File: config.mk
export PLATFORM = ihp-sg13g2
export DESIGN_NAME = distortion_xfade_engine
export DESIGN_NICKNAME = d
export VERILOG_FILES = /design/src/rtl/dist_pkg.sv /design/src/rtl/dist_shaper.sv /design/src/rtl/distortion_xfade_engine.sv
export SDC_FILE = /design/constraint.sdc
export NUM_CORES = 1
export LEC_CHECK = 0
export BUFFER_PORTS_ARGS = -buffer_cell sg13g2_buf_2
export CORE_MARGIN = 20
export CORE_UTILIZATION = 58
export CTS_BUF_LIST = sg13g2_buf_8
export CTS_CLUSTER_DIAMETER = 40
export CTS_CLUSTER_SIZE = 7
export DETAILED_ROUTE_END_ITERATION = 6
export PLACE_DENSITY = 0.94
export SYNTH_ARGS = -nofsm -noshare
export SYNTH_HDL_FRONTEND = slang
export SYNTH_HIERARCHICAL = 1
export SYNTH_SLANG_ARGS = --single-unit
export TNS_END_PERCENT = 30
File: constraint.sdc
create_clock -name clk -period 2 [get_ports clk]
set_input_delay 0.4 -clock clk [delete_from_list [all_inputs] [get_ports clk]]
set_output_delay 0.4 -clock clk [all_outputs]
set_load 0.01 [all_outputs]
File: src/rtl/dist_pkg.sv
// Shared definitions for the distortion crossfade engine.
// Holds the shaper mode codes, FSM state encoding and default clip level.
// Imported by dist_shaper and distortion_xfade_engine.
package dist_pkg;

  localparam logic [1:0] MODE_BYPASS = 2'd0;
  localparam logic [1:0] MODE_HARD   = 2'd1;
  localparam logic [1:0] MODE_SOFT   = 2'd2;
  localparam logic [1:0] MODE_FUZZ   = 2'd3;

  typedef enum logic {
    ST_IDLE  = 1'b0,
    ST_XFADE = 1'b1
  } state_t;

  localparam int DEFAULT_CLIP_LVL = 8192;

endpackage

File: src/rtl/dist_shaper.sv
// Single-channel waveshaper: bypass, hard clip, soft knee or fuzz.
// Latency: purely combinational. Backpressure: none, no state.
// Ports: mode (curve select), x (signed sample in), y (shaped sample out).
module dist_shaper
  import dist_pkg::*;
#(
  parameter int W        = 16,
  parameter int CLIP_LVL = DEFAULT_CLIP_LVL
) (
  input  logic [1:0]          mode,
  input  logic signed [W-1:0] x,
  output logic signed [W-1:0] y
);

  localparam logic signed [W:0] CLIP_P = (W+1)'(CLIP_LVL);
  localparam logic signed [W:0] CLIP_N = -CLIP_P;

  // One extra bit so that |most-negative| is representable.
  logic signed [W:0] xe;
  logic signed [W:0] ax;
  logic signed [W:0] soft_mag;
  logic              neg;

  assign xe       = {x[W-1], x};
  assign neg      = x[W-1];
  assign ax       = neg ? -xe : xe;
  // Only used when ax > CLIP_P, so the difference is positive.
  assign soft_mag = CLIP_P + ((ax - CLIP_P) >>> 2);

  always_comb begin
    y = x;
    case (mode)
      MODE_BYPASS: y = x;
      MODE_HARD: begin
        if (xe > CLIP_P)      y = W'(CLIP_P);
        else if (xe < CLIP_N) y = W'(CLIP_N);
      end
      MODE_SOFT: begin
        if (ax > CLIP_P) y = neg ? W'(-soft_mag) : W'(soft_mag);
      end
      MODE_FUZZ: begin
        if (x == '0) y = '0;
        else         y = neg ? W'(CLIP_N) : W'(CLIP_P);
      end
      default: y = x;
    endcase
  end

endmodule

File: src/rtl/distortion_xfade_engine.sv
// N-channel distortion with debounced mode switch and click-free crossfade.
// Latency: out_valid exactly one clk after in_valid. Backpressure: none, accepts in_valid every cycle.
// Ports: clk, reset (async high), mode_async (raw switch), in_valid/in_data -> out_valid/out_data,
//        mode_active (mode fully applied), xfade_busy (ramp in progress).
// Build option: DIST_XFADE_EN enables the crossfade; without it mode changes apply at once.
module distortion_xfade_engine
  import dist_pkg::*;
#(
  parameter int W            = 16,
  parameter int NCH          = 2,
  parameter int RAMP_LOG2    = 6,
  parameter int DEBOUNCE_CYC = 1000000,
  parameter int CLIP_LVL     = DEFAULT_CLIP_LVL
) (
  input  logic             clk,
  input  logic             reset,
  input  logic [1:0]       mode_async,
  input  logic             in_valid,
  input  logic [NCH*W-1:0] in_data,
  output logic             out_valid,
  output logic [NCH*W-1:0] out_data,
  output logic [1:0]       mode_active,
  output logic             xfade_busy
);

  localparam int             CW      = $clog2(DEBOUNCE_CYC + 1);
  localparam logic [CW-1:0]  CNT_MAX = CW'(DEBOUNCE_CYC - 1);

  // Synchroniser and debounce.
  logic [1:0]    sync1, mode_s, cand, mode_deb;
  logic [CW-1:0] cnt;

  always_ff @(posedge clk or posedge reset) begin
    if (reset) begin
      sync1    <= '0;
      mode_s   <= '0;
      cand     <= '0;
      cnt      <= '0;
      mode_deb <= '0;
    end else begin
      sync1  <= mode_async;
      mode_s <= sync1;
      if (mode_s != cand) begin
        cand <= mode_s;
        cnt  <= '0;
      end else if (cnt != CNT_MAX) begin
        cnt <= cnt + 1'b1;
      end
      if (cnt == CNT_MAX) mode_deb <= cand;
    end
  end

  // Shapers for the currently applied mode.
  logic [NCH*W-1:0] shp_old;

  for (genvar c = 0; c < NCH; c++) begin : g_old
    dist_shaper #(.W(W), .CLIP_LVL(CLIP_LVL)) u_old (
      .mode (mode_active),
      .x    (in_data[c*W +: W]),
      .y    (shp_old[c*W +: W])
    );
  end

`ifdef DIST_XFADE_EN
  localparam int PW = W + RAMP_LOG2 + 1;

  state_t                 state;
  logic [1:0]             mode_next;
  logic [RAMP_LOG2-1:0]   k;
  logic [RAMP_LOG2:0]     w_new, w_old;
  logic [NCH*W-1:0]       shp_new, mix;

  assign w_new = {1'b0, k};
  assign w_old = (RAMP_LOG2+1)'(1 << RAMP_LOG2) - w_new;

  for (genvar c = 0; c < NCH; c++) begin : g_new
    logic signed [PW-1:0] o_x, n_x, wo_x, wn_x, acc;

    dist_shaper #(.W(W), .CLIP_LVL(CLIP_LVL)) u_new (
      .mode (mode_next),
      .x    (in_data[c*W +: W]),
      .y    (shp_new[c*W +: W])
    );

    assign o_x  = PW'($signed(shp_old[c*W +: W]));
    assign n_x  = PW'($signed(shp_new[c*W +: W]));
    assign wo_x = PW'(w_old);
    assign wn_x = PW'(w_new);
    // Convex mix: the result always fits back into W bits; >>> floors.
    assign acc  = o_x * wo_x + n_x * wn_x;
    assign mix[c*W +: W] = W'(acc >>> RAMP_LOG2);
  end

  always_ff @(posedge clk or posedge reset) begin
    if (reset) begin
      state       <= ST_IDLE;
      mode_next   <= '0;
      k           <= '0;
      mode_active <= '0;
      xfade_busy  <= 1'b0;
      out_valid   <= 1'b0;
      out_data    <= '0;
    end else begin
      out_valid <= in_valid;
      case (state)
        ST_IDLE: begin
          // A sample arriving in the ramp-start cycle still uses the old mode.
          if (in_valid) out_data <= shp_old;
          if (mode_deb != mode_active) begin
            mode_next  <= mode_deb;
            k          <= '0;
            xfade_busy <= 1'b1;
            state      <= ST_XFADE;
          end
        end
        ST_XFADE: begin
          // Ramp advances per sample; mode_deb is ignored until it completes.
          if (in_valid) begin
            out_data <= mix;
            k        <= k + 1'b1;
            if (&k) begin
              mode_active <= mode_next;
              xfade_busy  <= 1'b0;
              state       <= ST_IDLE;
            end
          end
        end
        default: state <= ST_IDLE;
      endcase
    end
  end
`else
  assign xfade_busy = 1'b0;

  always_ff @(posedge clk or posedge reset) begin
    if (reset) begin
      mode_active <= '0;
      out_valid   <= 1'b0;
      out_data    <= '0;
    end else begin
      out_valid <= in_valid;
      if (in_valid) out_data <= shp_old;
      if (mode_deb != mode_active) mode_active <= mode_deb;
    end
  end
`endif

endmodule
==> results.sh, run 1 <==
export IMPL_synth_top_cell_by_area="dfrbpq_1"
export IMPL_vias=3610
export IMPL_die_w_um=151
export IMPL_p_per_area_nw_per_um2=374
export IMPL_nets=578
export IMPL_maxClockFrequency_mhz=624
export IMPL_hold_class="reg2reg"
export IMPL_clk_latency_ps=220
export IMPL_startpoint="in_data[21]"
export IMPL_synthMuxAreaShare=0.0969
export IMPL_synth_area_leaders="dfrbpq_1 (43%), mux2_1 (9.1%), o21ai_1 (6.8%)"
export IMPL_core_area_um2=11700
export IMPL_end_kind="register"
export IMPL_cts_buffers=17
export IMPL_final_util=0.696
export IMPL_drv_fanout=1
export IMPL_grt_max_degree=17
export IMPL_finalSetupViolCount=0
export IMPL_critPathKind="in2reg"
export IMPL_antenna_found_initial=0
export IMPL_routed_wl_um=14000
export IMPL_grt_pass1_vias=3435
export IMPL_synthSimpleGateAreaFrac=0.234
export IMPL_cp_required_ps=2100
export IMPL_pin_count=73
export IMPL_cts_resized=0
export IMPL_fin_ws_ps=397
export IMPL_drc=0
export IMPL_peakVddDrop_v=0.00398
export IMPL_synth_comb_area_leader="simple AND/OR/NAND/NOR gates"
export IMPL_violations="fanout limit"
export IMPL_synth_xor_area_share=0.0568
export IMPL_ys_types=36
export IMPL_synth_top_area_frac=0.431
export IMPL_grt_overflow_total=0
export IMPL_critical_path_max_fanout=8
export IMPL_status="complete, but fails checks"
export IMPL_period_needed_ps=1600
export IMPL_slew_headroom=0.857
export IMPL_fin_worst_skew_ps=5.15
export IMPL_ys_seq_elements=63
export IMPL_cts_tree="done"
export IMPL_avgRoutedWirePerCell_um=25.9
export IMPL_crit_arrival_ps=1710
export IMPL_first_pass_iters=5
export IMPL_drive_gt1_frac=0.202
export IMPL_dieHeight_um=151
export IMPL_io_buffers=71
export IMPL_synth_compound_area_frac=0.126
export IMPL_grtUsageTotal=0.0848
export IMPL_clkTransAtPathRegs_ps=30
export IMPL_preCtsSetupSlack_ps=193
export IMPL_placed_cell_area_um2=7760
export IMPL_syn_area_um2=7150
export IMPL_synth_cells=446
export IMPL_grt_setup_unrepaired="false"
export IMPL_worst_pin_slew_ps=358
export IMPL_diodes=0
export IMPL_regToRegStartpoint="mode_active[1]"
export IMPL_cts_sinks=63
export IMPL_htreeDepth=4
export IMPL_fin_setup_tns_ps=0
export IMPL_maxSlewViolCount=0
export IMPL_crit_slowest_cell="and3_1"
export IMPL_rows=28
export IMPL_tap_cell_count=0
export IMPL_ctsHoldBuffers=0
export IMPL_synth_ff_type="dfrbpq_1"
export IMPL_p_leak_nw=275
export IMPL_syn_to_final_growth_pct=14.1
export IMPL_path_cells="buf_2 -> nor4_2 -> and3_1 -> a221oi_1 -> a21oi_2 -> buf_1 -> nand2_1 -> o21ai_1 -> mux2_1"
export IMPL_synth_area_per_cell_um2=16.0
export IMPL_viasPerCell=6.69
export IMPL_drt_iter0_drc=433
export IMPL_cts_root_buf="buf_8"
export IMPL_cts_buffer_depth=2
export IMPL_drtAntennaViolNets=0
export IMPL_hold_viol_final=0
export IMPL_syn_nets=483
export IMPL_fin_area_um2=8160
export IMPL_max_cap_violations=0
export IMPL_seq_area_frac_synth=0.431
export IMPL_critPathMaxStageDelay_ps=250
export IMPL_dp_hpwl_um=11000
export IMPL_finalPower_mw=3.05
export IMPL_die_area_um2=22800
export IMPL_ys_warn_count=5
export IMPL_hp_start="sync1[0]"
export IMPL_post_cts_setup_buffer_count=0
export IMPL_start_util=0.610
export IMPL_period_share=0.802
export IMPL_grt_pass1_wl_um=21900
export IMPL_gp_congestion=0.476
export IMPL_startpoint_type="primary input"
==> stage by stage <==
step | cells | hold slack, ps
floorplan | 446 | 184
global placement | 522 | 184
detailed placement | 522 | 184
CTS | 540 | 191
global route | 540 | 194
finish | 540 | 191
==> where the power goes <==
| group | total (mW) | switching [mW] | internal [mW] |
|---|---|---|---|
| Sequential | 1.80 | 0.0287 | 1.77 |
| Clock | 0.960 | 0.342 | 0.617 |
| Combinational | 0.291 | 0.158 | 0.133 |
==> worst max-delay path: cells and delay by family <==
| kind | cells | cell delay [ps] |
|---|---|---|
| multiplexers | 1 | 110 |
| AND/OR/NAND/NOR | 3 | 550 |
| buffers and inverters | 2 | 280 |
| AO/OA/AOI/OAI | 3 | 360 |
==> cell type report <==
class	instances	area, um^2
clock inverters	1	5.44
fillers	550	3570
clock buffers	17	401
repair buffers	101	864
tie cells	1	7.26
inverters	22	120
flip-flops and latches	63	3090
multi-input cells	335	3680
==> placed cells by master, fill, tap and decap left out, drive strengths merged, types with 3 or more instances in the layout <==
cell type	count
xnor2	18
a21oi	26
o21ai	54
nand2	53
and4	4
or2	10
and3	6
nand3b	3
xor2	10
nor3	9
nor4	14
mux2	38
a21o	4
buf	118
nor2b	4
a221oi	8
nor2	33
inv	23
dfrbpq	63
nand3	16
or3	7
nand4	10
and2	6
==> final timing paths <==
kind / end / slack [ps] / depth (start not counted)
worst max-delay path: out_data[23] / 400 / 9
worst min-delay path: mode_s[0] / 190 / 0
worst max register to register: out_data[0] / 550 / 7
worst min register to register: mode_s[0] / 190 / 0
max in group asynchronous: out_data[13] / 940 / 4
min in group asynchronous: out_data[25] / 540 / 2
==> per-layer routing <==
metal / wire, um / GRT usage / share of wire
Metal5: 4 / 0 / 0.00029
Metal4: 895 / 0.00184 / 0.064
Metal3: 5630 / 0.117 / 0.40
Metal2: 7440 / 0.235 / 0.53
==> sequential cells by signal, summed over array words and instances, names as in the netlist <==
register and flops:
cnt 20, cand 2, mode_deb 2, sync1 2, mode_s 2, mode_active 2
out_data 32, out_valid 1
==> synth_stat cells (7+ instances only) <==
master,instances
dfrbpq_1,63
o21ai_1,54
nand2_1,53
mux2_1,36
nor2_1,33
a21oi_1,24
inv_1,22
xnor2_1,18
nand3_1,16
buf_1,12
nand4_1,10
xor2_1,10
a221oi_1,8
nor3_1,8
nor4_1,7
nor4_2,7
or2_1,7
==> logic make-up after synthesis <==
| logic type | after synthesis |
|---|---|
| compound gates | 92 |
| other cells | 1 |
| mux | 38 |
| xor+xnor | 28 |
| flops | 63 |
| simple gates | 177 |
| buf+inv | 47 |
No activity file was read; power rests on OpenSTA's default activity.
==> inputs of run 2 (changes only) <==
ABC_AREA = 1   (was not set)
CORE_UTILIZATION = 60   (was 58)
PLACE_DENSITY = 0.95   (was 0.94)
clock period = 1.7 ns   (was 2 ns; I/O delays follow)
==> run 2 against run 1 <==
  * The run ends with fanout limit, setup timing unresolved
  * Synthesized cell count rose by 48%
  * Wire length rose by 78%
  * Sequential power rose by 18%
  * Sequential cell count did not move
  * Clock power rose by 21%
  * Via count rose by 69%
  * Die area rose by 12%
  * Critical endpoint is now out_data[9]
  * Largest power group unchanged
  * Highest routed layer unchanged
==> results.sh, run 2 <==
export IMPL_first_pass_iters=5
export IMPL_drive_gt1_frac=0.239
export IMPL_critPathKind="in2reg"
export IMPL_synth_area_per_cell_um2=13.1
export IMPL_status="complete, but fails checks"
export IMPL_syn_nets=698
export IMPL_synth_top_cell_by_area="dfrbpq_1"
export IMPL_fin_ws_ps=-419
export IMPL_die_area_um2=25700
export IMPL_grt_max_degree=17
export IMPL_largest_reg_flops=32
export IMPL_dp_cells=859
export IMPL_fin_area_um2=11300
export IMPL_nets=939
export IMPL_hold_viol_final=0
export IMPL_stdcell_count=901
export IMPL_cpLargestDelayFamily="simple AND/OR/NAND/NOR gates"
export IMPL_synth_ff_type="dfrbpq_1"
export IMPL_cts_root_buf="buf_8"
export IMPL_synth_area_leaders="dfrbpq_1 (36%), nand2_1 (15%), nand3_1 (8.4%)"
export IMPL_slew_headroom=0.893
export IMPL_switchingPower_mw=0.834
export IMPL_p_leak_nw=284
export IMPL_rrSetupSlack_ps=210
export IMPL_max_cap_violations=0
export IMPL_tap_cell_count=0
export IMPL_grtUsageTotal=0.118
export IMPL_regMostFlops="out_data"
export IMPL_start_util=0.616
export IMPL_synthMostInstantiatedCell="nand2_1"
export IMPL_drc=0
export IMPL_hold_class="reg2reg"
export IMPL_cts_sinks=63
export IMPL_finalSetupViolCount=28
export IMPL_synth_cells=661
export IMPL_path_cells="buf_16 -> nor2_2 -> buf_2 -> nand3_1 -> nor2_2 -> nand3_1 -> nand2_2 -> xnor2_1 -> nand2_2 -> nor2_2 -> nand2_2 -> buf_1 -> buf_1 -> xnor2_1 -> o21ai_1 -> nand2_1 -> nand2_1 -> nand2_1 -> mux2_1"
export IMPL_startpoint="in_data[0]"
export IMPL_cts_buffers=17
export IMPL_ys_warn_count=5
export IMPL_viasPerCell=6.78
export IMPL_drt_iter0_drc=729
export IMPL_cts_tree="done"
export IMPL_final_cell_mix="nand2_1 (152), buf_1 (150), nand3_1 (80), buf_2 (78), dfrbpq_1 (63)"
export IMPL_synthSimpleGateAreaFrac=0.378
export IMPL_antenna_found_initial=0
export IMPL_hold_end="mode_s[0]"
export IMPL_startpoint_type="primary input"
export IMPL_drv_fanout=1
export IMPL_cts_buffer_depth=2
export IMPL_syn_area_um2=8660
export IMPL_nFillCells=484
export IMPL_synth_comb_area_leader="simple AND/OR/NAND/NOR gates"
export IMPL_hp_start="sync1[0]"
export IMPL_drtAntennaViolNets=0
export IMPL_r2r_cells=8
export IMPL_core_area_um2=14100
export IMPL_worst_pin_slew_ps=267
export IMPL_rows=31
export IMPL_placed_cell_area_um2=10200
export IMPL_diodes=0
export IMPL_period_share=1.25
export IMPL_fin_setup_tns_ps=-6770
export IMPL_seq_area_frac_synth=0.356
export IMPL_critPathMaxStageDelay_ps=190
export IMPL_grt_setup_unrepaired="true"
export IMPL_switching_share=0.211
export IMPL_synthMuxAreaShare=0.0712
export IMPL_maxSlewViolCount=0
export IMPL_synth_xor_area_share=0.0302
export IMPL_clkTransAtPathRegs_ps=30
export IMPL_end_kind="register"
export IMPL_grt_pass1_wl_um=35600
export IMPL_p_int_mw=3.12
export IMPL_maxClockFrequency_mhz=472
export IMPL_top_regs="out_data (32), cnt (20)"
export IMPL_critical_path_max_fanout=4
export IMPL_ys_seq_elements=63
export IMPL_synth_compound_area_frac=0.0785
export IMPL_clk_latency_ps=230
export IMPL_synth_top_area_frac=0.356
export IMPL_p_per_area_nw_per_um2=351
export IMPL_syn_to_final_growth_pct=30.0
export IMPL_fin_worst_skew_ps=3.98
export IMPL_die_w_um=160
export IMPL_grt_pass1_vias=5487
export IMPL_synth_top_cells_by_count="nand2_1 (175), nand3_1 (80), dfrbpq_1 (63)"
export IMPL_hold_depth=0
export IMPL_crit_slowest_cell="nand3_1"
export IMPL_avgRoutedWirePerCell_um=27.6
export IMPL_period_needed_ps=2120
export IMPL_gp_congestion=0.502
export IMPL_grt_overflow_total=0
export IMPL_clockPowerShare=0.294
export IMPL_r2r_end="cnt[9]"
export IMPL_violations="fanout limit, setup timing"
export IMPL_routed_wl_um=24900
export IMPL_ys_types=33
export IMPL_crit_arrival_ps=2230
export IMPL_combPwrFrac=0.171
export IMPL_htreeDepth=4
export IMPL_regToRegStartpoint="cnt[4]"
export IMPL_vias=6112
export IMPL_pwr_share_seq=0.535
export IMPL_peakVddDrop_v=0.00781
export IMPL_cp_required_ps=1810
export IMPL_io_buffers=71
export IMPL_dp_hpwl_um=16200
export IMPL_final_common_cell="nand2_1"
export IMPL_pin_count=73
export IMPL_worst_path_buf_inv=4
export IMPL_preCtsSetupSlack_ps=-364
export IMPL_dieHeight_um=160
run 2: worst reg2reg max path: stages (launching register included):
cell	delay [ps]
dfrbpq_1	210
nand3_1	160
nor3_2	250
nand2_1	160
nor2_1	150
nand2_1	120
nor2b_1	140
nor2_1	60
nor3_1	100
run 2: metrics by stage:
step / utilization / total power [mW] / hold slack, ps
detailed placement: 0.724 / 2.69 / 187
finish: 0.801 / 3.95 / 191
floorplan: - / 2.45 / 184
CTS: 0.780 / 3.87 / 194
global route: 0.801 / 4.08 / 184
global placement: 0.724 / 2.66 / 185
run 2: timing repair:
item,4_1_cts,5_1_grt
hold buffers,0,0
endpoints found under the setup margin,27,28
resized for setup,31,34
setup buffers,14,11
pin swaps,13,22
run 2: power groups by stage:
stage	combinational, mW	clock, mW	sequential [mW]
2_1_floorplan	0.313	0	2.14
3_3_place_gp	0.533	0	2.13
3_5_place_dp	0.562	0	2.13
4_1_cts	0.607	1.15	2.12
5_1_grt	0.724	1.23	2.12
6_report	0.677	1.16	2.12
run 2: cell families after synthesis:
group | after synthesis
simple gates | 386
compound gates | 67
xor+xnor | 18
buf+inv | 92
other cells | 1
mux | 34
flops | 63
run 2: worst max path at each step:
stage,endpoint,cells after the start
2_1_floorplan,out_data[22],15
3_3_place_gp,out_data[21],17
3_5_place_dp,out_data[6],17
4_1_cts,out_data[12],18
5_1_grt,out_data[1],18
6_report,out_data[9],19
run 2: area by class of cell:
type / instances / area, um^2 / share of cell area
timing repair buffer: 252 / 2440 / 0.217
inverter: 62 / 368 / 0.0327
clock inverter: 1 / 5.44 / 0.000483
sequential: 63 / 3090 / 0.274
multi-input combinational: 505 / 4950 / 0.440
tie: 1 / 7.26 / 0.000644
clock buffer: 17 / 401 / 0.0356
run 2: layer usage:
metal / global-route usage / wire length [um]
Metal5: 0 / 56
Metal4: 0.0228 / 4090
Metal3: 0.150 / 8880
Metal2: 0.321 / 11900
==> inputs of run 3 (changes only) <==
CORE_ASPECT_RATIO = 1.75   (was not set)
==> run 3 against run 2 <==
  * The flow still finishes with violations (fanout limit, setup timing)
  * Die area up 1.5%
  * Clock power about the same
  * Utilization down 1.1 points
  * Power down 1.7%
  * Wire length down 10%
  * Global-route usage down 0.16 points
  * Cell area down 1.9%
==> results.sh, run 3 (synthesized netlist as in run 2, its figures left out) <==
export IMPL_maxClockFrequency_mhz=519
export IMPL_nFillCells=508
export IMPL_grt_max_degree=17
export IMPL_die_w_um=131
export IMPL_die_area_um2=26000
export IMPL_cts_tree="done"
export IMPL_stdcell_count=910
export IMPL_globalRoutemetal4Util=0.0173
export IMPL_pin_count=73
export IMPL_grt_pass1_vias=5143
export IMPL_startpoint_type="primary input"
export IMPL_maxSlewViolCount=0
export IMPL_dp_hpwl_um=16300
export IMPL_grt_pass1_wl_um=34100
export IMPL_dieHeight_um=199
export IMPL_period_share=1.13
export IMPL_dp_cells=865
export IMPL_clk_latency_ps=220
export IMPL_fin_ws_ps=-228
export IMPL_cp_required_ps=1810
export IMPL_routed_wl_um=22400
export IMPL_viasPerCell=6.40
export IMPL_syn_to_final_growth_pct=27.6
export IMPL_ctsHoldBuffers=0
export IMPL_preCtsSetupSlack_ps=-415
export IMPL_cts_root_buf="buf_8"
export IMPL_gp_congestion=0.549
export IMPL_hold_viol_final=0
export IMPL_cts_buffer_depth=2
export IMPL_peakVddDrop_v=0.00354
export IMPL_metal3_usage=0.134
export IMPL_final_common_cell="buf_1"
export IMPL_core_area_um2=14000
export IMPL_htreeDepth=4
export IMPL_status="complete, but fails checks"
export IMPL_hold_worst_slack_ps=189
export IMPL_worst_pin_slew_ps=239
export IMPL_critPathKind="in2reg"
export IMPL_finalSetupViolCount=28
export IMPL_diodes=0
export IMPL_regMostFlops="out_data"
export IMPL_io_buffers=71
export IMPL_first_pass_iters=5
export IMPL_grtUsageTotal=0.116
export IMPL_grt_setup_unrepaired="true"
export IMPL_drt_iter0_drc=644
export IMPL_drtAntennaViolNets=0
export IMPL_final_cell_mix="buf_1 (161), nand2_1 (150), buf_2 (91), nand3_1 (80), dfrbpq_1 (63)"
export IMPL_period_needed_ps=1930
export IMPL_cts_buffers=17
export IMPL_gr_max_usage_layer="Metal2"
export IMPL_p_leak_nw=281
export IMPL_largest_reg_flops=32
export IMPL_slew_headroom=0.905
export IMPL_fin_worst_skew_ps=2.60
export IMPL_cts_sinks=63
export IMPL_crit_arrival_ps=2030
export IMPL_critical_path_max_fanout=3
export IMPL_max_cap_violations=0
export IMPL_violations="fanout limit, setup timing"
export IMPL_drive_gt1_frac=0.233
export IMPL_clkTransAtPathRegs_ps=30
export IMPL_drv_fanout=1
export IMPL_tap_cell_count=0
export IMPL_vias=5826
export IMPL_top_regs="out_data (32), cnt (20)"
export IMPL_drc=0
export IMPL_rows=41
export IMPL_grt_overflow_total=0
export IMPL_nets=948
export IMPL_p_per_area_nw_per_um2=352
export IMPL_grt_use_metal2=0.346
export IMPL_hold_class="reg2reg"
export IMPL_antenna_found_initial=0
export IMPL_start_util=0.619
export IMPL_end_kind="register"
export IMPL_avgRoutedWirePerCell_um=24.6
run 3: timing repair:
item	in CTS	in global routing
endpoints found under the setup margin	28	28
resized for setup	13	39
endpoints found under the hold margin	0	0
pin swaps	10	34
setup buffers	11	20
run 3: layer usage:
metal / wire length [um] / vias up / part of all wire
Metal1: - / 2703 / -
Metal4: 3300 / 6 / 0.15
Metal2: 11500 / 2578 / 0.51
Metal5: 20 / - / 0.00089
Metal3: 7580 / 539 / 0.34
run 3: metrics by stage:
stage / util / power, mW / setup TNS [ps] / instance area (um^2)
finish: 0.790 / 3.89 / -4220 / 11100
floorplan: - / 2.45 / -1650 / 8660
detailed placement: 0.728 / 2.68 / -9110 / 10200
global route: 0.790 / 4.01 / -7210 / 11100
CTS: 0.769 / 3.86 / -2560 / 10800
global placement: 0.728 / 2.65 / -6790 / 10200
run 3: path summary, 6_finish.rpt:
kind	start	endpoint	slack, ps	cells after the start
min in group asynchronous	reset	cnt[6]	370	2
worst max register to register	mode_active[1]	out_data[29]	340	8
max in group asynchronous	reset	out_data[17]	810	4
worst min register to register	sync1[1]	mode_s[1]	190	0
worst min-delay path	sync1[1]	mode_s[1]	190	0
worst max-delay path	in_data[3]	out_data[12]	-230	19
run 3: area by class of cell:
type                            instances  area (um^2)  area share
Clock inverter                          1         5.44    0.000492
Clock buffer                           17          401      0.0363
Sequential cell                        63         3090       0.279
Tie cell                                1         7.26    0.000657
Timing Repair Buffer                  261         2240       0.203
Multi-Input combinational cell        505         4950       0.448
Inverter                               62          359      0.0325
run 3: report_power, final:
group          switching, mW  internal [mW]  total (mW)
logic                  0.337          0.275       0.612
clock network          0.431          0.727        1.16
registers             0.0347           2.08        2.12
run 3: critical path, stage by stage:
cell and delay (ps):
buf_2 70, nor2_2 70, nand4_1 120, buf_2 120
nor3_2 100, nand2_2 90, nor2_2 70, nand3_1 130
nor2_2 100, buf_1 100, nand2_1 50, nand2_1 50
xnor2_1 140, buf_1 120, nand3_1 110, nand3_1 60
nand2_1 60, nand2_2 30, mux2_1 90
